<file path="src/rtl/uart_pkg.sv">
// ---------------------------------------------------------------------------
// uart_pkg
// Shared definitions for the UART transmit arbiter and its helpers.
//   arb_state_t : controller state encoding (ARB, LOAD, WAIT_BUSY, WAIT_DONE)
//   clog2()     : ceiling log2 with a floor of 1, usable in constant context
//                 to size requester-index and counter fields.
// ---------------------------------------------------------------------------
package uart_pkg;

   typedef enum logic [1:0] {
      ARB       = 2'd0,
      LOAD      = 2'd1,
      WAIT_BUSY = 2'd2,
      WAIT_DONE = 2'd3
   } arb_state_t;

   // Width needed to hold values 0..n-1; never less than one bit.
   function automatic int clog2(input int n);
      int r;
      r = 32'sd0;
      for (int v = n - 32'sd1; v > 32'sd0; v = v >>> 1) begin
         r = r + 32'sd1;
      end
      return (r < 32'sd1) ? 32'sd1 : r;
   endfunction

endpackage

</file>
<file path="src/rtl/uart_tx_arbiter_rr_pick.sv">
// ---------------------------------------------------------------------------
// rr_pick
// Combinational round-robin priority picker. Starting at index ptr and
// wrapping modulo N, selects the first set bit of valid.
// Ports:
//   valid  [N-1:0]  request vector
//   ptr    [IW-1:0] highest-priority index for this pick (must be < N)
//   onehot [N-1:0]  one-hot of the winner, 0 when no request
//   idx    [IW-1:0] binary index of the winner, 0 when no request
//   hit             at least one request was found
// ---------------------------------------------------------------------------
module rr_pick
   import uart_pkg::*;
#(
   parameter int N  = 4,
   parameter int IW = clog2(N)
) (
   input  logic [N-1:0]  valid,
   input  logic [IW-1:0] ptr,
   output logic [N-1:0]  onehot,
   output logic [IW-1:0] idx,
   output logic          hit
);

   logic [IW-1:0] cand_s;

   // Walk from lowest to highest priority so the last hit written wins,
   // i.e. the candidate closest to ptr.
   always_comb begin
      onehot = '0;
      idx    = '0;
      hit    = 1'b0;
      cand_s = '0;
      for (int k = N - 1; k >= 0; k--) begin
         cand_s = IW'((int'(ptr) + k) % N);
         if (valid[cand_s]) begin
            onehot         = '0;
            onehot[cand_s] = 1'b1;
            idx            = cand_s;
            hit            = 1'b1;
         end else begin
            hit = hit;
         end
      end
   end

endmodule

</file>
<file path="src/rtl/uart_tx_arbiter.sv">
// ---------------------------------------------------------------------------
// uart_tx_arbiter
// Shares one UART transmitter among NUM_REQ byte-stream requesters with
// round-robin arbitration at message granularity: once granted, a requester
// keeps the transmitter until it hands over a byte flagged last, or until it
// leaves valid low for GAP_TIMEOUT cycles while the controller waits for data.
// Ports:
//   clk, rst        clock, synchronous active-high reset
//   req_valid/data/last/ready  per-requester byte handshake (data i at [8i+7:8i])
//   tx_data, tx_start          byte and one-cycle start strobe to the transmitter
//   tx_busy                    transmitter busy (asserts the cycle after start)
//   grant                      one-hot current owner, 0 when idle
//   timeout_pulse, timeout_id  revocation strobe and index of revoked owner
// ---------------------------------------------------------------------------
module uart_tx_arbiter
   import uart_pkg::*;
#(
   parameter int NUM_REQ     = 4,
   parameter int GAP_TIMEOUT = 1_250_000
) (
   input  logic                   clk,
   input  logic                   rst,
   input  logic [NUM_REQ-1:0]     req_valid,
   input  logic [8*NUM_REQ-1:0]   req_data,
   input  logic [NUM_REQ-1:0]     req_last,
   output logic [NUM_REQ-1:0]     req_ready,
   output logic [7:0]             tx_data,
   output logic                   tx_start,
   input  logic                   tx_busy,
   output logic [NUM_REQ-1:0]     grant,
   output logic                   timeout_pulse,
   output logic [2:0]             timeout_id
);

   localparam int IW = clog2(NUM_REQ);
   localparam int CW = clog2(GAP_TIMEOUT);
   localparam logic [CW-1:0] GAP_LAST = CW'(GAP_TIMEOUT - 1);
   localparam logic [IW-1:0] IDX_LAST = IW'(NUM_REQ - 1);

   arb_state_t          state_r, state_s;
   logic [NUM_REQ-1:0]  grant_r, grant_s;
   logic [IW-1:0]       g_idx_r, g_idx_s;
   logic [IW-1:0]       rr_ptr_r, rr_ptr_s;
   logic                last_flag_r, last_flag_s;
   logic [CW-1:0]       gap_cnt_r, gap_cnt_s;
   logic                timeout_pulse_r, timeout_pulse_s;
   logic [2:0]          timeout_id_r, timeout_id_s;

   logic [NUM_REQ-1:0]  pick_onehot_s;
   logic [IW-1:0]       pick_idx_s;
   logic                pick_hit_s;

   logic                g_valid_s;
   logic                g_last_s;
   logic [7:0]          g_data_s;
   logic [IW-1:0]       rr_next_s;

   rr_pick #(
      .N  (NUM_REQ),
      .IW (IW)
   ) u_pick (
      .valid  (req_valid),
      .ptr    (rr_ptr_r),
      .onehot (pick_onehot_s),
      .idx    (pick_idx_s),
      .hit    (pick_hit_s)
   );

   // Route the granted requester's handshake signals; other requesters are ignored.
   always_comb begin
      g_valid_s = 1'b0;
      g_last_s  = 1'b0;
      g_data_s  = 8'h00;
      for (int i = 0; i < NUM_REQ; i++) begin
         if (grant_r[i]) begin
            g_valid_s = req_valid[i];
            g_last_s  = req_last[i];
            g_data_s  = req_data[8*i +: 8];
         end else begin
            g_data_s = g_data_s;
         end
      end
   end

   // Pointer value that puts the requester after the current owner first.
   always_comb begin
      if (g_idx_r == IDX_LAST) begin
         rr_next_s = '0;
      end else begin
         rr_next_s = g_idx_r + IW'(1);
      end
   end

   // Next-state and handshake/transmitter outputs.
   always_comb begin
      state_s         = state_r;
      grant_s         = grant_r;
      g_idx_s         = g_idx_r;
      rr_ptr_s        = rr_ptr_r;
      last_flag_s     = last_flag_r;
      gap_cnt_s       = gap_cnt_r;
      timeout_pulse_s = 1'b0;
      timeout_id_s    = timeout_id_r;
      req_ready       = '0;
      tx_start        = 1'b0;
      tx_data         = 8'h00;
      case (state_r)
         ARB: begin
            gap_cnt_s = '0;
            grant_s   = '0;
            if (!tx_busy && pick_hit_s) begin
               grant_s = pick_onehot_s;
               g_idx_s = pick_idx_s;
               state_s = LOAD;
            end else begin
               state_s = ARB;
            end
         end
         LOAD: begin
            req_ready = grant_r;
            if (g_valid_s) begin
               tx_start    = 1'b1;
               tx_data     = g_data_s;
               last_flag_s = g_last_s;
               gap_cnt_s   = '0;
               state_s     = WAIT_BUSY;
            end else if (gap_cnt_r == GAP_LAST) begin
               // Owner stalled mid-message: revoke and move past it.
               timeout_pulse_s = 1'b1;
               timeout_id_s    = 3'(g_idx_r);
               grant_s         = '0;
               rr_ptr_s        = rr_next_s;
               gap_cnt_s       = '0;
               state_s         = ARB;
            end else begin
               gap_cnt_s = gap_cnt_r + CW'(1);
            end
         end
         WAIT_BUSY: begin
            if (tx_busy) begin
               state_s = WAIT_DONE;
            end else begin
               state_s = WAIT_BUSY;
            end
         end
         WAIT_DONE: begin
            if (!tx_busy) begin
               if (last_flag_r) begin
                  grant_s  = '0;
                  rr_ptr_s = rr_next_s;
                  state_s  = ARB;
               end else begin
                  state_s = LOAD;
               end
            end else begin
               state_s = WAIT_DONE;
            end
         end
         default: begin
            state_s   = ARB;
            grant_s   = '0;
            gap_cnt_s = '0;
         end
      endcase
   end

   // Controller state registers.
   always_ff @(posedge clk) begin
      if (rst) begin
         state_r         <= ARB;
         grant_r         <= '0;
         g_idx_r         <= '0;
         rr_ptr_r        <= '0;
         last_flag_r     <= 1'b0;
         gap_cnt_r       <= '0;
         timeout_pulse_r <= 1'b0;
         timeout_id_r    <= 3'd0;
      end else begin
         state_r         <= state_s;
         grant_r         <= grant_s;
         g_idx_r         <= g_idx_s;
         rr_ptr_r        <= rr_ptr_s;
         last_flag_r     <= last_flag_s;
         gap_cnt_r       <= gap_cnt_s;
         timeout_pulse_r <= timeout_pulse_s;
         timeout_id_r    <= timeout_id_s;
      end
   end

   assign grant         = grant_r;
   assign timeout_pulse = timeout_pulse_r;
   assign timeout_id    = timeout_id_r;

endmodule
</file>
<file path="config.mk">
export PLATFORM = asap7
export DESIGN_NAME = uart_tx_arbiter
export DESIGN_NICKNAME = d
export VERILOG_FILES = /design/src/rtl/uart_pkg.sv /design/src/rtl/uart_tx_arbiter_rr_pick.sv /design/src/rtl/uart_tx_arbiter.sv
export SDC_FILE = /design/constraint.sdc
export NUM_CORES = 1
export LEC_CHECK = 0
export BUFFER_PORTS_ARGS = -buffer_cell BUFx2_ASAP7_75t_R
export CORE_ASPECT_RATIO = 1.5
export CORE_MARGIN = 1
export CORE_UTILIZATION = 55
export CORNER = BC
export CTS_CLUSTER_DIAMETER = 10
export DETAILED_ROUTE_END_ITERATION = 6
export PLACE_DENSITY = 0.91
export SLEW_MARGIN = 10
export SYNTH_ARGS = -nofsm -noshare
export SYNTH_HDL_FRONTEND = slang
export SYNTH_SLANG_ARGS = --single-unit
export TNS_END_PERCENT = 20
</file>
<file path="constraint.sdc">
# times in ps, capacitances in fF
create_clock -name clk -period 267 [get_ports clk]
set_clock_uncertainty 10 [all_clocks]
set_input_delay 13.35 -clock clk [delete_from_list [all_inputs] [get_ports clk]]
set_output_delay 13.35 -clock clk [all_outputs]
set_load 2 [all_outputs]
</file>
==> flow_metrics.py, run 1 <==
metrics = {
    "run_status": {
        "status": "finished clean",
    },
    "hold_path": {
        "min_from": "req_valid[3]",
        "whs_path_depth": 3,
        "holdPathEnd": "g_idx_r[1]$_SDFFE_PP0P_",
        "min_path_type": "primary input to flop",
    },
    "clocking": {
        "cts.sinks": 35,
        "cts_root_buffer": "BUFx2",
        "cts_made_buffers": 5,
        "cts_tree": "built",
        "htreeDepth": 2,
        "path_clk_slew_ps": 23,
        "clock_latency_ps": 39,
        "clock_path_buffers": 2,
    },
    "synthesis": {
        "syn_area_per_cell_um2": 0.122,
        "synth_area_um2": 34.7,
        "synth-seq-cells": 35,
        "yosys.area.top_type": "DFFHQNx1",
        "async_flop_share_pct": 0,
        "synth_cell_types": 36,
        "seq_area_frac_synth_pct": 29.4,
        "synth_area_leaders": "DFFHQNx1 29%, AND2x2 6.0%, OA211x2 6.0%, OA21x2 5.6%, AO221x1 5.5%",
        "ys_warn_count": 1,
        "synth_top_area_share_pct": 29.4,
        "ys.flop_type": "DFFHQNx1",
        "synth_cells": 285,
        "syn_nets": 328,
    },
    "drt": {
        "remaining_drc_errors": 0,
        "drt-initial-drc-count": 52,
        "route.m4.wl_um": 48,
        "viasPerCell": 6.68,
        "wl_m2_um": 222,
        "num_vias": 2806,
        "drt-pass1-iter-count": 4,
        "m3_length_um": 360,
        "wl_um": 703,
        "routedWlPerCell_um": 1.67,
        "ant_nets": 0,
    },
    "critical_path": {
        "critical_path.cell_chain": "INVx1, AND2x2, AND3x2, OA21x2, BUFx2",
        "critPathRequiredTime_ps": 244,
        "end_kind": "output port",
        "rr_endpoint": "gap_cnt_r[15]$_SDFFE_PP0P_",
        "timing.critical_path.max_delay_family": "simple AND/OR/NAND/NOR gates",
        "path_class": "flop to output port",
        "slowest_delay_ps": 51,
        "cp-start-kind": "flop",
        "critPathMaxFanout": 12,
        "worst_ep_arrival_time_ps": 230,
        "cp_slowest_cell": "DFFHQNx1",
        "reg2reg_slack_ps": 37,
        "reg2reg_depth": 5,
        "cp_num_buf_inv": 2,
        "timing.rr.start": "gap_cnt_r[0]$_SDFFE_PP0P_",
    },
    "global_route": {
        "grt_max_degree": 14,
        "grt_pass1_wl_mm": 1.17,
        "track_usage_pct": 9.23,
        "gr-total-overflow": 0,
        "grt_pass1_vias": 2840,
    },
    "timing": {
        "fin_crit_ps": 253,
        "tightest_slew_ps": 67.4,
        "post-route-period-util_pct": 94.8,
        "fin_setup_tns_ps": 0,
        "hold_viol_final": 0,
        "max_freq_ghz": 3.95,
        "setup_viol": 0,
        "relSlewSlack_pct": 78.9,
        "drv_slew": 0,
        "rsz0062_at_grt": "false",
    },
    "placement": {
        "dpl.hpwl_um": 557,
        "portBuffers": 62,
        "place.gp.congestion": 0.558,
        "place_area_um2": 40.5,
    },
    "final_layout": {
        "area_growth_pct": 19.9,
        "layout.nets": 392,
        "fin_area_um2": 41.7,
        "drive_gt1_share_pct": 50.0,
        "n_antenna_cell": 0,
    },
    "die": {
        "num_rows": 35,
        "initial_core_util_pct": 57.2,
        "fp.dieW_um": 8.49,
        "dieArea_um2": 99.6,
        "die_h_um": 11.7,
        "coreArea_um2": 60.7,
        "io_pins": 64,
    },
    "power_and_ir_drop": {
        "powerDensity_mw_per_mm2": 9710,
        "p_leak_nw": 27.0,
        "peakVddDrop_mv": 1.94,
    },
    "job": {
        "cap_violations": 0,
    },
}
## timing repair
action | CTS | global route
setup buffers | 0 | 0
hold buffers | 6 | 0
endpoints found under the hold margin | 6 | 0
setup endpoints to repair | 0 | 8
resized for setup | 0 | 1
## cell usage after synthesis (3+ instances only)
library cell  number
AO21x1            14
NOR2x1             4
OA211x2           18
OR3x1             13
AND2x2            24
OA21x2            19
OAI21x1            7
BUFx3              3
OR4x1              9
AND4x1             7
BUFx2             16
XOR2x2             5
DFFHQNx1          35
OR2x2             10
INVx1             30
AND3x1            16
OR5x1              3
NAND2x1           10
AOI21x1            4
AO221x1           13
XNOR2x2            5
## layout by cell type (no fill, tap or decap), types with 13 or more instances in the layout
cell type  Yosys  routed
INVx1         30      30
BUFx2         16      74
OA211x2       18      18
AND3x1        16      15
OA21x2        19      19
AO221x1       13      13
DFFHQNx1      35      35
OR3x1         13      13
AO21x1        14      14
AND2x2        24      24
## flip-flops by register name, indices dropped and copies added (netlist names)
signal and cells:
timeout_id 2, gap_cnt_r 21, last_flag_r 1, rr_ptr_r 2, timeout_pulse 1, g_idx_r 2
state_r 2, grant 4
## per-layer routing
layer / global-route usage (%) / up-vias / share of wire, %
M7: 0 / - / 0
M5: 5.91 / 0 / 10
M3: 19.3 / 149 / 51
M1: - / 1153 / -
M4: 2.94 / 60 / 6.8
M2: 16.9 / 1444 / 32
M6: 0 / 0 / 0
## layout make-up
type,instances,area [um2]
clock buffer,8,0.671
tie,1,0.0437
inverter,30,1.31
fill,319,19.1
multi-input combinational,199,21.6
sequential,35,10.2
timing repair buffer,77,5.74
tap,70,2.04
## logic make-up after synthesis
family	Yosys count	synth area share (%)
compound gates	86	29.8
xor+xnor	10	4.62
buf+inv	50	8.23
flops	35	29.4
other cells	1	0.126
simple gates	103	27.9
## tightest hold or removal path, delay by kind of cell
family                 cells  cell delay (ps)
AOI/OAI and AO/OA          2               40
buffers and inverters      1               16
## stage by stage
step | hold slack, ps | power (mW) | worst slack [ps] | instances | util (%)
after floorplan | 16.5 | 0.280 | 45.7 | 285 | -
after global placement | 18.4 | 0.295 | 38.1 | 406 | 66.7
after detailed placement | 18.4 | 0.296 | 35.9 | 406 | 66.7
after CTS | 6.71 | 0.405 | 3.57 | 420 | 68.6
after global routing | 5.57 | 0.416 | 6.50 | 420 | 68.6
final | 8.65 | 0.404 | 14.0 | 420 | 68.6
## worst max path at each step
stage / startpoint / to / slack, ps / cells after the start
6_report: state_r[0]$_SDFFE_PP0P_ / tx_data[3] / 14 / 5
5_1_grt: state_r[0]$_SDFFE_PP0P_ / tx_data[3] / 7 / 5
4_1_cts: state_r[0]$_SDFFE_PP0P_ / tx_data[2] / 4 / 5
3_5_place_dp: gap_cnt_r[0]$_SDFFE_PP0P_ / gap_cnt_r[15]$_SDFFE_PP0P_ / 36 / 5
3_3_place_gp: gap_cnt_r[0]$_SDFFE_PP0P_ / gap_cnt_r[15]$_SDFFE_PP0P_ / 38 / 5
2_1_floorplan: gap_cnt_r[9]$_SDFFE_PP0P_ / gap_cnt_r[15]$_SDFFE_PP0P_ / 46 / 6
## report_power, final
| part | internal, mW | switching [mW] |
|---|---|---|
| combinational | 0.0441 | 0.0372 |
| sequential | 0.202 | 0.00672 |
| clock | 0.0479 | 0.0662 |
Note: power is estimated with default switching activity, not from simulation.
==> inputs of run 2 (changes only) <==
--- a/config.mk
+++ b/config.mk
@@ -7,7 +7,7 @@
 export LEC_CHECK = 0
 export BUFFER_PORTS_ARGS = -buffer_cell BUFx2_ASAP7_75t_R
 export CORE_ASPECT_RATIO = 1.5
-export CORE_MARGIN = 1
+export CORE_MARGIN = 0.5
 export CORE_UTILIZATION = 55
 export CORNER = BC
 export CTS_CLUSTER_DIAMETER = 10
==> run 2 against run 1 <==
Effect of this change:
- sequential power hardly changed
- register-to-register slack hardly changed
- final cell count is 0.24% higher
- maximum frequency is 0.32% higher
- utilization is 0.14 points higher
- total power is 0.19% lower
- final area is 0.21% higher
- die area is 19% lower
- critical endpoint unchanged
- critical path depth stayed put
- global-route usage is 1.3 points higher
- clock power hardly changed
==> flow_metrics.py, run 2 (synthesis gave the netlist of run 1 again) <==
metrics = {
    "global_route": {
        "track_usage_pct": 10.6,
        "grt_pass1_vias": 2751,
        "gr-total-overflow": 0,
        "grt_max_degree": 14,
        "grt_pass1_wl_mm": 1.11,
    },
    "timing": {
        "fin_setup_tns_ps": 0,
        "setup_viol": 0,
        "max_freq_ghz": 3.96,
        "hold_viol_final": 0,
        "post-route-period-util_pct": 94.5,
        "drv_slew": 0,
        "fin_crit_ps": 252,
        "rsz0062_at_grt": "false",
        "tightest_slew_ps": 60.7,
        "relSlewSlack_pct": 81.0,
    },
    "critical_path": {
        "worst_ep_arrival_time_ps": 229,
        "path_class": "flop to output port",
        "end_kind": "output port",
        "reg2reg_slack_ps": 36,
        "critPathMaxFanout": 12,
        "cp-start-kind": "flop",
        "critPathRequiredTime_ps": 244,
    },
    "clocking": {
        "cts_root_buffer": "BUFx2",
        "path_clk_slew_ps": 23,
        "cts.sinks": 35,
        "htreeDepth": 2,
        "clock_path_buffers": 2,
        "clock_latency_ps": 38,
        "cts_made_buffers": 5,
        "cts_tree": "built",
    },
    "placement": {
        "dp_cells": 407,
        "place.gp.congestion": 0.546,
        "dpl.hpwl_um": 533,
        "place_area_um2": 40.6,
        "portBuffers": 62,
    },
    "final_layout": {
        "nFillCells": 301,
        "area_growth_pct": 20.2,
        "register_area_um2": 10.2,
        "multi_input_area_um2": 21.6,
        "n_antenna_cell": 0,
        "fin_area_um2": 41.7,
        "regMostFlops": "gap_cnt_r",
        "layout.nets": 393,
        "largest_reg_flops": 21,
        "mostFrequentLayoutCell": "BUFx2",
        "final_cell_mix": "74 x BUFx2, 35 x DFFHQNx1, 30 x INVx1",
        "drive_gt1_share_pct": 50.1,
        "final-instance-count-excl-fill": 421,
    },
    "drt": {
        "remaining_drc_errors": 0,
        "wl_um": 684,
        "drt-initial-drc-count": 73,
        "ant_nets": 0,
        "num_vias": 2883,
        "routedWlPerCell_um": 1.62,
        "viasPerCell": 6.85,
        "drt-pass1-iter-count": 4,
    },
    "power_and_ir_drop": {
        "powerDensity_mw_per_mm2": 9670,
        "total_power_uw": 404,
        "p_leak_nw": 27.1,
        "peakVddDrop_mv": 2.08,
    },
    "run_status": {
        "status": "finished clean",
    },
    "die": {
        "initial_core_util_pct": 57.2,
        "io_pins": 64,
        "fp.dieW_um": 7.49,
        "num_rows": 35,
        "die_h_um": 10.7,
        "dieArea_um2": 80.4,
        "coreArea_um2": 60.7,
    },
    "job": {
        "cap_violations": 0,
    },
    "hold_path": {
        "min_path_type": "primary input to flop",
    },
}
[run 2: per-stage QoR]
| step | util [%] | setup slack [ps] | hold WS, ps |
|---|---|---|---|
| detailed placement | 66.9 | 36.3 | 18.5 |
| finish | 68.7 | 14.8 | 7.98 |
| global placement | 66.9 | 38.8 | 18.2 |
| floorplan | - | 45.7 | 16.5 |
| global route | 68.7 | 7.99 | 6.15 |
| CTS | 68.7 | 4.94 | 6.85 |
[run 2: final timing paths]
path                                                 start  depth (start not counted)                         end
worst max-delay path               state_r[0]$_SDFFE_PP0P_                          5                  tx_data[3]
worst min-delay path                          req_valid[3]                          3     g_idx_r[1]$_SDFFE_PP0P_
worst max register to register   gap_cnt_r[0]$_SDFFE_PP0P_                          5  gap_cnt_r[15]$_SDFFE_PP0P_
worst min register to register  timeout_id[1]$_SDFFE_PP0P_                          1  timeout_id[1]$_SDFFE_PP0P_
[run 2: final cells by class]
cell class                 count  share of cell area, %
clock buffer                   8                   1.61
tie                            1                  0.105
multi-input combinational    199                   51.8
sequential                    35                   24.4
inverter                      30                   3.14
timing repair buffer          78                   14.0
tap                           70                   4.89
[run 2: worst max-delay path, cell delays in order, from the launching register on]
cell and delay [ps]:
DFFHQNx1 52, INVx1 27, AND2x2 37, AND3x2 37, OA21x2 20, BUFx2 15
[run 2: metal layers]
layer	up-vias	global-route usage (%)	share of wire, %	routed length, um
M1	1155	-	-	-
M2	1502	20.1	33	228
M3	164	24.1	54	369
M4	62	2.46	5.7	39
M5	0	4.34	6.7	46
M6	0	0	0	0
M7	-	0	0	0
[run 2: repair_timing]
action                                  CTS  global route
gates resized for setup                   0             1
hold buffers                              6             0
endpoints found under the setup margin    0             8
setup buffers                             0             0
endpoints found under the hold margin     6             0
[run 2: power breakdown]
group          total, mW  switching (mW)  internal [mW]
Clock              0.113          0.0653         0.0479
Sequential         0.209         0.00673          0.202
Combinational     0.0814          0.0372         0.0442
==> inputs of run 3 (changes only) <==
--- a/config.mk
+++ b/config.mk
@@ -10,8 +10,10 @@
 export CORE_MARGIN = 0.5
 export CORE_UTILIZATION = 55
 export CORNER = BC
+export CTS_BUF_LIST = BUFx8_ASAP7_75t_R BUFx16f_ASAP7_75t_R
 export CTS_CLUSTER_DIAMETER = 10
 export DETAILED_ROUTE_END_ITERATION = 6
+export HOLD_SLACK_MARGIN = 3.0
 export PLACE_DENSITY = 0.91
 export SLEW_MARGIN = 10
 export SYNTH_ARGS = -nofsm -noshare
==> run 3 against run 2 <==
Effect of this change:
- setup slack got worse by 4.9 ps
- via count decreased by 1.7%
- combinational power decreased by 0.5%
- count of clock-buffer cells in the layout decreased by 1
- register-to-register slack improved by 2 ps
- final area increased by 0.87%
- global-route usage increased by 0.26 points
- clock power increased by 66%
- routed wire length increased by 1.9%
- sequential cell count unchanged
- first-iteration DRC count decreased by 11%
- highest routed layer unchanged
==> flow_metrics.py, run 3 (synthesis gave the netlist of run 1 again) <==
metrics = {
    "job": {
        "cap_violations": 0,
    },
    "drt": {
        "routedWlPerCell_um": 1.67,
        "num_vias": 2834,
        "remaining_drc_errors": 0,
        "ant_nets": 0,
        "viasPerCell": 6.78,
        "drt-pass1-iter-count": 4,
        "wl_um": 697,
        "drt-initial-drc-count": 65,
    },
    "placement": {
        "portBuffers": 62,
        "dpl.hpwl_um": 533,
        "dp_cells": 407,
        "place.gp.congestion": 0.546,
    },
    "die": {
        "die_h_um": 10.7,
        "num_rows": 35,
        "dieArea_um2": 80.4,
        "io_pins": 64,
        "initial_core_util_pct": 57.2,
        "coreArea_um2": 60.7,
        "fp.dieW_um": 7.49,
    },
    "timing": {
        "tightest_slew_ps": 61.3,
        "hold_viol_final": 0,
        "relSlewSlack_pct": 80.9,
        "fin_setup_tns_ps": 0,
        "fin_crit_ps": 257,
        "drv_slew": 0,
        "max_freq_ghz": 3.89,
        "setup_viol": 0,
        "post-route-period-util_pct": 96.3,
        "rsz0062_at_grt": "false",
    },
    "final_layout": {
        "area_growth_pct": 21.2,
        "n_antenna_cell": 0,
        "mostFrequentLayoutCell": "BUFx2",
        "regMostFlops": "gap_cnt_r",
        "layout.nets": 390,
        "final-instance-count-excl-fill": 418,
        "largest_reg_flops": 21,
        "nFillCells": 299,
        "drive_gt1_share_pct": 49.1,
        "final_cell_mix": "65 x BUFx2, 35 x DFFHQNx1, 31 x INVx1",
    },
    "global_route": {
        "grt_pass1_vias": 2724,
        "grt_pass1_wl_mm": 1.12,
        "gr-total-overflow": 0,
        "track_usage_pct": 10.8,
        "grt_max_degree": 14,
    },
    "clocking": {
        "path_clk_slew_ps": 11,
        "htreeDepth": 2,
        "clock_latency_ps": 36,
        "cts.sinks": 35,
        "cts_root_buffer": "BUFx8",
        "clock_path_buffers": 2,
        "cts_made_buffers": 5,
        "cts_tree": "built",
        "postCtsSetupRepairBufs": 0,
    },
    "critical_path": {
        "critPathRequiredTime_ps": 244,
        "path_class": "flop to output port",
        "cp-start-kind": "flop",
        "crit_start": "state_r[0]$_SDFFE_PP0P_",
        "worst_ep_arrival_time_ps": 234,
        "end_kind": "output port",
        "critPathMaxFanout": 12,
        "timing.rr.start": "gap_cnt_r[14]$_SDFFE_PP0P_",
    },
    "power_and_ir_drop": {
        "p_leak_nw": 27.6,
        "peakVddDrop_mv": 3.14,
        "powerDensity_mw_per_mm2": 11400,
    },
    "run_status": {
        "status": "finished clean",
    },
    "hold_path": {
        "min_path_type": "primary input to flop",
        "min_from": "req_last[2]",
    },
}
run 3: power by group:
part / switching, mW / internal [mW] / leakage [nW]
sequential: 0.00671 / 0.205 / 5.76
combinational: 0.0371 / 0.0438 / 20.7
clock: 0.0692 / 0.119 / 1.08
total: 0.113 / 0.367 / 27.6
run 3: path summary, 6_finish.rpt:
| path | end | slack, ps | cells after the start |
|---|---|---|---|
| worst max-delay path | tx_data[3] | 10 | 5 |
| worst min-delay path | last_flag_r$_SDFFE_PP0P_ | 3 | 3 |
| worst max register to register | gap_cnt_r[2]$_SDFFE_PP0P_ | 39 | 6 |
| worst min register to register | timeout_id[0]$_SDFFE_PP0P_ | 32 | 1 |
run 3: layout make-up:
class	instances	area (um2)	share of cell area (%)
clock buffer	7	1.22	2.91
clock inverter	1	0.0437	0.104
inverter	30	1.31	3.12
multi-input combinational	199	21.6	51.4
sequential	35	10.2	24.2
tap	70	2.04	4.85
tie	1	0.0437	0.104
timing repair buffer	75	5.61	13.3
run 3: metrics by stage:
step	setup slack (ps)	hold slack (ps)	cell area [um2]	power, mW	util (%)
2_1_floorplan	45.7	16.5	34.7	0.280	-
3_3_place_gp	38.8	18.2	40.6	0.296	66.9
3_5_place_dp	36.3	18.5	40.6	0.296	66.9
4_1_cts	11.1	3.19	42.1	0.480	69.3
5_1_grt	3.66	3.04	42.1	0.489	69.3
6_report	9.93	3.43	42.1	0.480	69.3
run 3: what timing repair did:
action,in CTS,in global routing
hold buffers,3,0
hold endpoints to repair,6,0
resized for setup,0,0
run 3: worst max-delay path, cell delays in order (launching register included):
cell      delay (ps)
DFFHQNx1          50
INVx1             27
AND2x2            36
AND3x1            44
OA21x2            22
BUFx2             15
run 3: per-layer routing:
layer / vias up / part of all wire [%] / global-route usage, % / wire, um
M1: 1149 / - / - / -
M2: 1459 / 31 / 20.4 / 219
M3: 163 / 55 / 24.4 / 380
M4: 63 / 6.6 / 2.67 / 46
M5: 0 / 7.3 / 4.99 / 51
M6: 0 / 0 / 0 / 0
M7: - / 0 / 0 / 0
